## src/rtl/noc_pkg.sv

```systemverilog
// noc_pkg: shared flit-level constants and types for the NoC arbiter slice
package noc_pkg;
  localparam int FLIT_W = 17;
  localparam int FLIT_VALID_BIT = 16;
  localparam int NUM_PORTS = 5;
  typedef logic [FLIT_W-1:0] flit_t;
endpackage

```

## src/rtl/flit_fifo_mem.sv

```systemverilog
// flit_fifo_mem: DEPTH x FLIT_W register array, synchronous write, asynchronous read
module flit_fifo_mem
  import noc_pkg::*;
#(
  parameter int DEPTH = 4,
  parameter int WIDTH = noc_pkg::FLIT_W,
  localparam int AW = $clog2(DEPTH)
) (
  input  logic             clk,
  input  logic             we,
  input  logic [AW-1:0]    waddr,
  input  logic [WIDTH-1:0] wdata,
  input  logic [AW-1:0]    raddr,
  output logic [WIDTH-1:0] rdata
);
  logic [WIDTH-1:0] mem [DEPTH];
  // storage is left unreset; empty-state masking happens in the consumer
  always_ff @(posedge clk)
    if (we) mem[waddr] <= wdata;
  assign rdata = mem[raddr];
endmodule

```

## src/rtl/arb_input_fifo.sv

```systemverilog
// arb_input_fifo: per-port ingress FIFO feeding one request/data lane of the round-robin arbiter
module arb_input_fifo
  import noc_pkg::*;
#(
  parameter int DEPTH = 4,
  parameter int FLIT_W = noc_pkg::FLIT_W,
  localparam int AW = $clog2(DEPTH),
  localparam int LW = $clog2(DEPTH + 1)
) (
  input  logic              clk,
  input  logic              reset,
  input  logic [FLIT_W-1:0] in_flit,
  output logic              in_ready,
  output logic              request,
  output logic [FLIT_W-1:0] data,
  input  logic              grant,
  output logic [LW-1:0]     level,
  output logic              err_overflow,
  output logic              err_spurious
);
  logic [AW-1:0] wr_ptr, rd_ptr;
  logic [FLIT_W-1:0] head;
  logic in_valid, full, push, pop;
  assign in_valid = in_flit[FLIT_W-1];
  assign full = level == LW'(DEPTH);
  assign in_ready = !full;
  assign request = level != '0;
  assign push = in_valid && in_ready;
  assign pop = grant && request;
  assign data = request ? {1'b1, head[FLIT_W-2:0]} : '0;
  flit_fifo_mem #(.DEPTH(DEPTH), .WIDTH(FLIT_W)) u_mem (
    .clk  (clk),
    .we   (push),
    .waddr(wr_ptr),
    .wdata(in_flit),
    .raddr(rd_ptr),
    .rdata(head)
  );
  // pointers, occupancy and sticky error flags; all outputs derive from these registers
  always_ff @(posedge clk or posedge reset)
    if (reset) begin
      wr_ptr <= '0;
      rd_ptr <= '0;
      level <= '0;
      err_overflow <= 1'b0;
      err_spurious <= 1'b0;
    end else begin
      if (push) wr_ptr <= wr_ptr + 1'b1;
      if (pop) rd_ptr <= rd_ptr + 1'b1;
      level <= level + LW'(push) - LW'(pop);
      if (in_valid && full) err_overflow <= 1'b1;
      if (grant && !request) err_spurious <= 1'b1;
    end
endmodule

```

## config.mk

```make
export PLATFORM = ihp-sg13g2
export DESIGN_NAME = arb_input_fifo
export DESIGN_NICKNAME = d
export VERILOG_FILES = /design/src/rtl/noc_pkg.sv /design/src/rtl/flit_fifo_mem.sv /design/src/rtl/arb_input_fifo.sv
export SDC_FILE = /design/constraint.sdc
export NUM_CORES = 1
export LEC_CHECK = 0
export BUFFER_PORTS_ARGS = -buffer_cell sg13g2_buf_2
export CAP_MARGIN = 20
export CORE_MARGIN = 35
export CORE_UTILIZATION = 62
export DETAILED_ROUTE_END_ITERATION = 12
export PLACE_DENSITY = 0.87
export SLEW_MARGIN = 20
export SYNTH_ARGS = -nofsm -noshare
export SYNTH_HDL_FRONTEND = slang
export SYNTH_SLANG_ARGS = --single-unit
```

## constraint.sdc

```tcl
create_clock -name clk -period 2.1 [get_ports clk]
set_input_delay 0.315 -clock clk [delete_from_list [all_inputs] [get_ports clk]]
set_output_delay 0.315 -clock clk [all_outputs]
set_load 0.01 [all_outputs]
```

==> results.md, run 1 <==
* Final setup viols at 0
* Die H at about 170 um
* FF-to-FF setup slack at 790 ps
* VDD IR-drop max at 3.66 mV
* Crit path arrival time at 1460 ps
* I/O Pins at 44
* Pin count of the biggest net entering global routing at 17
* Routed WL per cell at ~30 um
* Drc violations at 0
* Peak Freq at approximately 0.56 GHz
* Cell Chain, Critical Path: buf_1 -> mux4_1 -> nor2b_1 -> buf_2
* Post-synthesis register bit count at 73
* Vias at ~2100
* Antenna violations before repair at 0
* Outcome: complete, but fails checks
* Metal3 WL post-DR at roughly 4800 um
* Max-Cap Viols at 0
* Hold Buf Count CTS at 0
* Total Power at 6020 uW
* # Taps at 0
* CTS buffer count at 17
* Die area at a little under 30000 sq um
* WP data required at roughly 1800 ps
* CTS max path bufs at 2
* Nets at ~380
* Seq/Total Area, Yosys at between 50% and 60%
* Post-Place Worst Slack at around 670 ps
* Share of cells above drive strength 1 at about a quarter
* Yosys top cell by area: dfrbpq_1
* WL Metal2 at between 5000 and 6000 um
* TNS Setup at 0 ps
* Final Max Tran Viols at 0
* Worst-path fanout max at 6
* Starting Density at ~66%
* Clock sink total at between 70 and 80
* First-pass GRT wire length at around 16000 um
* Drt initial violations at 123
* CTS root buf: buf_4
* Period minus WS final at 1770 ps
* Final period util at a little over four fifths
* H-tree levels at 4
* Area Growth Syn to Fin at 19.6%
* GRT Util Overall at under 10%
* Antenna Nets Post-Route at 0
* Vias per cell at approximately 5.7
* RSZ-0062 raised after global routing: no
* Placed insts at 338
* Non-filler cells, final at 362
* CTS tree: done
* CORE AREA at approximately 9400 sq um
* Vias in the first global route at ~2300
* Worst Slack Setup Final at between 300 and 400 ps
* Worst hold slack at between 150 and 200 ps
* Clock-pin slew on the worst setup and hold paths at ~30 ps
* Rel. slew slack at just under 90%
* Synth Warn # at 1
* Critical Path End Type: primary output
* Slowest CP cell: buf_1
* Row count at 25
* Number of diodes at 0
* Synth top area share at between 50% and 60%
* Total grt overflow at 0
* Post-Synthesis Cells at between 200 and 250
* Tightest Pin Transition at 314 ps
* Post_cts resized at 0
* Port bufs at 43
* FILL cells at ~360
* Initial DRT Pass Iterations at 4
* Metal4 wire len at roughly 170 um
* Netlist cell types at 26
* Pleak at 0.180 uW
* Tightest Hold Check Type: input port to flip-flop
* Fin. Hold Viols at 0
* DIE WIDTH at 170 um
* CP Launch Type: flip-flop
* Worst Clk Skew at 4.60 ps
* GP Congestion at just over 0.5
* Worst-Skew Late Latency at between 300 and 400 ps
* Final wirelength at 10600 um
* DP Wirelength at about 8000 um
* Setup bufs post-CTS at 0
* Violated checks: max-fanout violations
* Average size of a mapped cell at approximately 27 sq um
* PD cells at 811 nW/um^2
* Max-fanout violation count at 1
* Max incr delay on CP at ~320 ps
* Post-synth design cell area at slightly above 6000 sq um
* Setup Crit Path Kind: flip-flop to primary output
* Area contributors post-synth: dfrbpq_1 58%, mux2_1 10%, mux4_1 9.8%
where the power goes:
| part | total [uW] | internal [uW] | switching, uW |
|---|---|---|---|
| registers | 3090 | 2830 | 264 |
| logic | 1970 | 1230 | 736 |
| clock network | 956 | 583 | 373 |
| total | 6020 | 4640 | 1370 |
cell usage in the layout, fill, tap and decap left out, types with 4 or more instances in the layout:
master,count
a21oi_1,4
buf_1,18
buf_2,44
buf_8,16
dfrbpq_1,73
inv_1,12
mux2_1,35
mux2_2,30
mux4_1,16
nand2_1,5
nor2b_1,17
tiehi,64
xnor2_1,4
sequential cells by signal, indices dropped and copies added, names as in the netlist:
signal / cells
err_overflow: 1
err_spurious: 1
level: 3
rd_ptr: 2
u_mem.mem: 64
wr_ptr: 2
worst max-delay path: cells and delay by family, from the launching register on:
family                 cells  cell delay (ps)
flip-flops                 1              310
AND/OR/NAND/NOR            1               80
multiplexers               1              310
buffers and inverters      2              420
metal layers:
layer,global-route usage [%],share of wire [%]
Metal2,12.8,53
Metal3,8.21,46
Metal4,0,1.6
Metal5,0,0
cell type report:
type                    count  area, sq um  area share [%]
tie cells                  64          464            6.26
clock buffers              17          392            5.28
clock inverters             7         38.1           0.513
repair buffers             62          530            7.14
multi-input cells         134         2390            32.2
flip-flops and latches     73         3580            48.2
inverters                   5         27.2           0.367
synthesized netlist by cell type (all sizes together):
| master | number |
|---|---|
| a21oi | 4 |
| dfrbpq | 73 |
| and4 | 1 |
| mux4 | 16 |
| nor2 | 4 |
| mux2 | 65 |
| nand3b | 1 |
| nor3 | 4 |
| inv | 5 |
| nor4 | 2 |
| nand2b | 1 |
| tiehi | 1 |
| nand2 | 5 |
| and2 | 2 |
| o21ai | 3 |
| a21o | 3 |
| nand3 | 2 |
| xnor2 | 4 |
| buf | 16 |
| nor2b | 17 |
stage by stage:
step	util, %	instance area [sq um]
4_1_cts	78.7	7420
5_1_grt	78.7	7420
2_1_floorplan	-	6660
3_3_place_gp	74.1	6990
6_report	78.7	7420
3_5_place_dp	74.1	6990
path summary, 6_finish.rpt:
kind	from	end	cells past startpoint
min	grant	rd_ptr[0]$_DFFE_PP0P_	3
max reg2reg	level[0]$_DFF_PP0_	u_mem.mem[3][15]$_DFFE_PP_	5
min reg2reg	err_overflow$_DFFE_PP0P_	err_overflow$_DFFE_PP0P_	1
max in group asynchronous	reset	err_overflow$_DFFE_PP0P_	3
max	rd_ptr[0]$_DFFE_PP0P_	data[2]	4
min in group asynchronous	reset	rd_ptr[0]$_DFFE_PP0P_	2
logic make-up (layout without fill, tap and decap cells):
logic type	Yosys count	after routing	synth area share [%]
xor gates and xnor gates	4	4	0.935
AOI/OAI and AO/OA	10	10	1.64
and+or+nand+nor	39	39	6.28
buffers and inverters	21	91	3.71
muxes	81	81	29.7
DFF	73	73	57.6
other	1	64	0.117
Power figures use the tool's default switching activity.
==> inputs of run 2 (changes only) <==
--- a/config.mk
+++ b/config.mk
@@ -5,12 +5,13 @@
 export SDC_FILE = /design/constraint.sdc
 export NUM_CORES = 1
 export LEC_CHECK = 0
+export ABC_AREA = 1
 export BUFFER_PORTS_ARGS = -buffer_cell sg13g2_buf_2
 export CAP_MARGIN = 20
 export CORE_MARGIN = 35
-export CORE_UTILIZATION = 62
+export CORE_UTILIZATION = 52
 export DETAILED_ROUTE_END_ITERATION = 12
-export PLACE_DENSITY = 0.87
+export PLACE_DENSITY = 0.77
 export SLEW_MARGIN = 20
 export SYNTH_ARGS = -nofsm -noshare
 export SYNTH_HDL_FRONTEND = slang
==> constraint.sdc (replaced) <==
create_clock -name clk -period 1.5 [get_ports clk]
set_input_delay 0.225 -clock clk [delete_from_list [all_inputs] [get_ports clk]]
set_output_delay 0.225 -clock clk [all_outputs]
set_load 0.01 [all_outputs]
==> run 2 against run 1 <==
  * The run still ends with max-fanout violations unresolved
  * Synthesized area rose by 4.9%
  * First-iteration DRC count increased by 2.4%
  * Die area rose by 14%
  * Sequential share of layout area decreased by 1.6 points
  * Register-to-register slack worse by 510 ps
  * Hold slack worse by 89 ps
  * Clock power grew 39%
  * Final cell count is 50% higher
  * Routed wire length up 11%
  * Flip-flop and latch count is the same
  * Critical endpoint unchanged
  * Highest routed layer unchanged
==> results.md, run 2 <==
* GRT Util Overall at 4.80% (-0.34 points)
* Biggest register: u_mem.mem
* Port bufs at 43 (unchanged)
* Drt initial violations at 126 (+2.4%)
* Final wirelength at 11700 um (+11%)
* Final Max Tran Viols at 0 (unchanged)
* Post-synthesis simple-gate area fraction at 16.9% (+11 points)
* Worst-path fanout max at 8 (+2)
* # Taps at 0 (unchanged)
* Die H at 182 um (+7.0%)
* Peak Freq at 0.708 GHz
* Vias per cell at 5.37 (-6.5%)
* CTS tree: done
* R2r worst-path depth at 6 (+1)
* Non-filler cells, final at 544 (+50%)
* Outcome: complete, but fails checks
* Max-Cap Viols at 0 (unchanged)
* Max FFs per register at 64 (unchanged)
* FILL cells at 608 (+68%)
* Routed WL per cell at 21.5 um (-26%)
* H-tree levels at 4 (unchanged)
* Post-synth design cell area at 6510 sq um (+4.9%)
* Final setup viols at 0 (unchanged)
* Synth Warn # at 1 (unchanged)
* Placed insts at 520 (+54%)
* PD cells at 1040 nW/um^2 (+28%)
* Synth top area share at 54.9% (-2.7 points)
* DR top layer: Metal4
* Period minus WS final at 1410 ps
* Post-synthesis xor/xnor area fraction at 1.34% (+0.40 points)
* GP Congestion at 0.515 (+1.2%)
* FF-to-FF setup slack at 280 ps (-510 ps)
* Rel. slew slack at 91.1% (+3.6 points)
* Utilization after layout at 65.2% (-13 points)
* Drc violations at 0 (unchanged)
* CTS max path bufs at 2 (unchanged)
* Max incr delay on CP at 220 ps (-100 ps)
* Hold Buf Count CTS at 0 (unchanged)
* WP data required at 1270 ps (-510 ps)
* Critical Path End Type: primary output
* Starting Density at 55.2% (-11 points)
* Main synth FF type: dfrbpq_1
* CP Launch Type: flip-flop
* Metal4 wire len at 309 um (+80%)
* Hold Crit Depth at 3 (unchanged)
* CTS buffer count at 17 (unchanged)
* First-pass GRT wire length at 18400 um (+14%)
* Final period util at 94.1%
* Tightest Pin Transition at 224 ps (-90.7 ps)
* Worst-Skew Late Latency at 330 ps (about the same)
* Antenna Nets Post-Route at 0 (unchanged)
* Post-synthesis mux area share at 0% (-30 points)
* Worst Clk Skew at 2.73 ps (-1.87 ps)
* Setup Crit Path Kind: flip-flop to primary output
* CORE AREA at 11800 sq um (+25%)
* Average size of a mapped cell at 16.2 sq um (-40%)
* Worst r2r dst: u_mem.mem[2][9]$_DFFE_PP_
* Hold path endpoint: err_overflow$_DFFE_PP0P_
* Clock sink total at 73 (unchanged)
* Yosys top cell by area: dfrbpq_1
* Crit path arrival time at 1190 ps (-270 ps)
* I/O Pins at 44 (unchanged)
* Biggest regs: u_mem.mem (64), level (3)
* Number of diodes at 0 (unchanged)
* Top-count cell post-synth: o21ai_1
* Placed Area at 7220 sq um (+3.3%)
* Area contributors post-synth: dfrbpq_1 55%, o21ai_1 11%, nand2_1 7.9%
* Most frequent cells in the layout: 82 x o21ai_1, 72 x dfrbpq_1, 71 x nand2_1, 64 x tiehi, 52 x buf_2
* Pin count of the biggest net entering global routing at 17 (unchanged)
* Main combinational cell family by area after synthesis: simple AND/OR/NAND/NOR gates
* Area Growth Syn to Fin at 18.1%
* Total grt overflow at 0 (unchanged)
* Fin. Hold Viols at 0 (unchanged)
* Post-synthesis register bit count at 73 (unchanged)
* TNS Setup at 0 ps (unchanged)
* Post-Synthesis Cells at 401 (+75%)
* Row count at 28 (+12%)
* Initial DRT Pass Iterations at 4 (unchanged)
* WL Metal2 at 6100 um (+9.2%)
* DP Wirelength at 9060 um (+13%)
* Clock-pin slew on the worst setup and hold paths at 30 ps (about the same)
* Max-fanout violation count at 1 (unchanged)
* Complex-gate fraction of the synthesized area at 16.3% (+15 points)
* Commonest cells post-synth: 82 x o21ai_1, 73 x dfrbpq_1, 71 x nand2_1
* Nets at 559 (+48%)
* Total Power at 8000 uW (+33%)
* Seq/Total Area, Yosys at 54.9% (-2.7 points)
* Pleak at 0.300 uW (+67%)
* Metal3 WL post-DR at 5310 um (+10%)
* Commonest non-fill, non-tap cell in the layout: o21ai_1
* Violated checks: max-fanout violations
* Vias in the first global route at 2974 (+29%)
* Netlist cell types at 20 (-23%)
* HP Start: in_flit[16]
* CTS root buf: buf_4
* Reg-to-Reg Start: level[0]$_DFF_PP0_
* Design Area, Final at 7690 sq um (+3.6%)
* Antenna violations before repair at 0 (unchanged)
* Vias at 2922 (+41%)
* VDD IR-drop max at 11.5 mV (+210%)
* Slowest CP cell: dfrbpq_1
* Share of cells above drive strength 1 at 15.6% (-11 points)
* Tightest Hold Check Type: input port to flip-flop
* Die area at 33100 sq um (+14%)
* DIE WIDTH at 182 um (+7.0%)
* Cell Chain, Critical Path: nor2_2 -> nand2_2 -> inv_1 -> buf_4 -> a21oi_1 -> buf_2
[run 2: cell types whose count changed in the layout (fill, tap and decap cells not counted), sizes merged, moves of 20 or more]
cell    delta
a21oi     +29
buf       +22
inv       +38
mux2      -65
nand2     +72
nand2b    +32
nand3     +20
o21ai     +79
[run 2: layout make-up]
| class | instances | area (sq um) | share of cell area (%) |
|---|---|---|---|
| Timing Repair Buffer | 84 | 719 | 9.35 |
| Tie cell | 64 | 464 | 6.04 |
| Inverter | 43 | 240 | 3.12 |
| Clock buffer | 17 | 392 | 5.10 |
| Multi-Input combinational cell | 256 | 2260 | 29.4 |
| Clock inverter | 7 | 38.1 | 0.496 |
| Sequential cell | 73 | 3580 | 46.5 |
[run 2: layer usage]
metal,vias up,global-route usage [%]
Metal1,1566,-
Metal2,1300,11.5
Metal3,56,8.02
Metal4,0,0
Metal5,-,0
[run 2: cells by family (layout without fill, tap and decap cells)]
kind of cell	count (synthesis)	in the layout
other	1	64
AO/OA/AOI/OAI	116	116
buffers and inverters	71	151
XOR/XNOR	6	6
AND/OR/NAND/NOR	134	134
flip-flops	73	73
[run 2: what timing repair did]
action | in CTS | in global routing
setup buffers | 0 | 0
gates resized for setup | 1 | 10
setup endpoints to repair | 2 | 15
[run 2: worst max-delay path by stage]
stage	to	slack, ps	start
after floorplan	data[10]	510	level[0]$_DFF_PP0_
after global placement	u_mem.mem[2][9]$_DFFE_PP_	290	in_flit[16]
after detailed placement	u_mem.mem[2][9]$_DFFE_PP_	270	in_flit[16]
after CTS	data[11]	0.03	level[0]$_DFF_PP0_
after global routing	data[11]	-20	level[0]$_DFF_PP0_
final	data[2]	90	level[0]$_DFF_PP0_
[run 2: report_power, final]
| group | internal [uW] | total (uW) | switching, uW |
|---|---|---|---|
| combinational | 1070 | 2510 | 1440 |
| clock | 817 | 1330 | 517 |
| sequential | 3860 | 4160 | 302 |
| total | 5740 | 8000 | 2260 |
[run 2: metrics by stage]
stage / hold slack, ps / setup WS [ps]
floorplan: 265 / 514
global placement: 271 / 292
detailed placement: 277 / 270
CTS: 98.6 / 0.0326
global route: 88.3 / -17.2
finish: 110 / 87.8
[run 2: worst max-delay path: cells and delay by family, from the launching register on]
kind / cells / cell delay [ps]
simple gates: 2 / 240
compound gates: 1 / 50
flops: 1 / 220
buf+inv: 3 / 350
==> inputs of run 3 (changes only) <==
--- a/config.mk
+++ b/config.mk
@@ -9,9 +9,9 @@
 export BUFFER_PORTS_ARGS = -buffer_cell sg13g2_buf_2
 export CAP_MARGIN = 20
 export CORE_MARGIN = 35
-export CORE_UTILIZATION = 52
+export CORE_UTILIZATION = 50
 export DETAILED_ROUTE_END_ITERATION = 12
-export PLACE_DENSITY = 0.77
+export PLACE_DENSITY = 0.75
 export SLEW_MARGIN = 20
 export SYNTH_ARGS = -nofsm -noshare
 export SYNTH_HDL_FRONTEND = slang
==> run 3 against run 2 <==
  * The run still ends with max-fanout violations unresolved
  * Critical path depth unchanged
  * Cell area is essentially flat
  * Die area increased by 2.5%
  * Final cell count increased by 0.18%
  * First-iteration DRC count grew 4.8%
  * Global-route usage shrank 0.10 points
  * Setup slack improved by 51 ps
  * Flip-flop and latch count unchanged
  * Combinational power barely moved
  * Total power decreased by 0.19%
==> results.md, run 3 (synthesized netlist as in run 2, its figures left out) <==
* Row count at 29 (+3.6%)
* Vias per cell at 5.31 (-1.1%)
* Vias at 2895 (-0.92%)
* Crit path arrival time at 1140 ps (-50 ps)
* VDD IR-drop max at 9.96 mV (-13%)
* Most frequent cells in the layout: 82 x o21ai_1, 72 x dfrbpq_1, 71 x nand2_1, 64 x tiehi, 50 x buf_2
* Worst hold slack at 103 ps (-6.63 ps)
* CORE AREA at 12500 sq um (+5.8%)
* Placed Area at 7210 sq um (-0.20%)
* FILL cells at 679 (+12%)
* First-pass GRT wire length at 18200 um (-1.4%)
* Tightest Pin Transition at 298 ps (+74.5 ps)
* Port bufs at 43 (unchanged)
* Clock-pin slew on the worst setup and hold paths at 30 ps (about the same)
* WL Metal2 at 6250 um (+2.5%)
* WP data required at 1270 ps (about the same)
* TNS Setup at 0 ps (unchanged)
* # Taps at 0 (unchanged)
* Fin. Hold Viols at 0 (unchanged)
* Biggest register: u_mem.mem
* PD cells at 1040 nW/um^2 (-0.12%)
* CTS tree: done
* DIE WIDTH at 184 um (+1.2%)
* Pleak at 0.338 uW (+13%)
* Nets at 560 (+0.18%)
* Pin count of the biggest net entering global routing at 17 (unchanged)
* Antenna violations before repair at 0 (unchanged)
* Post-Place Worst Slack at 228 ps (-41.6 ps)
* Critical Path End Type: primary output
* Design Area, Final at 7680 sq um (about the same)
* Hold Buf Count CTS at 0 (unchanged)
* Setup Crit Path Kind: flip-flop to primary output
* Antenna Nets Post-Route at 0 (unchanged)
* DP Wirelength at 9030 um (-0.30%)
* RSZ-0062 raised after global routing: no
* Drc violations at 0 (unchanged)
* Rel. slew slack at 88.1% (-3.0 points)
* Metal3 WL post-DR at 5140 um (-3.2%)
* GRT Util Overall at 4.69% (-0.10 points)
* Die area at 33900 sq um (+2.5%)
* I/O Pins at 44 (unchanged)
* Routed WL per cell at 21.3 um (-0.94%)
* Starting Density at 52.2% (-3.0 points)
* Clock sink total at 73 (unchanged)
* Share of cells above drive strength 1 at 14.9% (-0.76 points)
* Final Max Tran Viols at 0 (unchanged)
* Number of diodes at 0 (unchanged)
* Period minus WS final at 1360 ps (-50.8 ps)
* Worst-Skew Late Latency at 330 ps (about the same)
* Final setup viols at 0 (unchanged)
* Biggest regs: u_mem.mem (64), level (3)
* CTS root buf: buf_4
* Violated checks: max-fanout violations
* Max FFs per register at 64 (unchanged)
* CP Launch Type: flip-flop
* H-tree levels at 4 (unchanged)
* Vias in the first global route at 2906 (-2.3%)
* Worst Slack Setup Final at 139 ps (+50.8 ps)
* Metal4 wire len at 236 um (-24%)
* Max-fanout violation count at 1 (unchanged)
* Commonest non-fill, non-tap cell in the layout: o21ai_1
* Outcome: complete, but fails checks
* Final wirelength at 11600 um (-0.76%)
* Worst-path fanout max at 7 (-1)
* Peak Freq at 0.735 GHz (+3.7%)
* Total grt overflow at 0 (unchanged)
* Max-Cap Viols at 0 (unchanged)
* CTS max path bufs at 2 (unchanged)
* Tightest Hold Check Type: input port to async pin
* Area Growth Syn to Fin at 18.0% (about the same)
* Initial DRT Pass Iterations at 4 (unchanged)
* Die H at 184 um (+1.2%)
* Worst Clk Skew at 4.15 ps (+1.43 ps)
* Final period util at 90.8% (-3.4 points)
* GP Congestion at 0.491 (-4.6%)
* CTS buffer count at 17 (unchanged)
* Drt initial violations at 132 (+4.8%)
==> run 3: path summary, 6_finish.rpt <==
path / startpoint / to / slack (ps) / cells past startpoint
max in group asynchronous: reset / err_spurious$_DFFE_PP0P_ / 1100 / 3
worst max-delay path: rd_ptr[1]$_DFFE_PP0P_ / data[15] / 140 / 6
worst max register to register: level[0]$_DFF_PP0_ / u_mem.mem[3][10]$_DFFE_PP_ / 210 / 6
worst min register to register: err_overflow$_DFFE_PP0P_ / err_overflow$_DFFE_PP0P_ / 280 / 2
min in group clk: in_flit[16] / err_overflow$_DFFE_PP0P_ / 110 / 3
worst min-delay path: reset / level[0]$_DFF_PP0_ / 100 / 2
==> run 3: routing by layer <==
| metal | part of all wire (%) | global-route usage (%) |
|---|---|---|
| Metal5 | 0 | 0 |
| Metal4 | 2.0 | 0 |
| Metal3 | 44 | 7.56 |
| Metal2 | 54 | 11.6 |
==> run 3: final cells by class <==
type	count	area (sq um)	area share (%)
tie cells	64	464	6.05
clock inverters	7	38.1	0.496
repair buffers	85	715	9.31
clock buffers	17	392	5.10
flip-flops and latches	73	3580	46.6
multi-input cells	256	2250	29.3
inverters	43	243	3.16
==> run 3: critical path: stages (launching register included) <==
cell      delay (ps)
dfrbpq_1         170
inv_1            110
buf_1            170
a21oi_1          100
o21ai_1           60
a21oi_1           80
buf_2            100
==> run 3: timing repair <==
| action | 4_1_cts | 5_1_grt |
|---|---|---|
| gates resized for setup | 3 | 8 |
| gates cloned | 0 | 0 |
| pin swaps | 0 | 1 |
| setup buffers | 0 | 2 |
| hold endpoints to repair | 0 | 0 |
| endpoints found under the setup margin | 12 | 15 |
==> run 3: metrics by stage <==
| step | util (%) | std cells | power [uW] |
|---|---|---|---|
| 3_3_place_gp | 57.8 | 519 | 6590 |
| 6_report | 61.6 | 545 | 7990 |
| 4_1_cts | 61.3 | 543 | 8020 |
| 5_1_grt | 61.6 | 545 | 8490 |
| 3_5_place_dp | 57.8 | 519 | 6670 |
| 2_1_floorplan | - | 464 | 5900 |
==> run 3: where the power goes <==
part	switching, uW	total [uW]	internal [uW]
clock network	510	1330	816
logic	1440	2500	1060
registers	309	4170	3860
total	2260	7990	5730
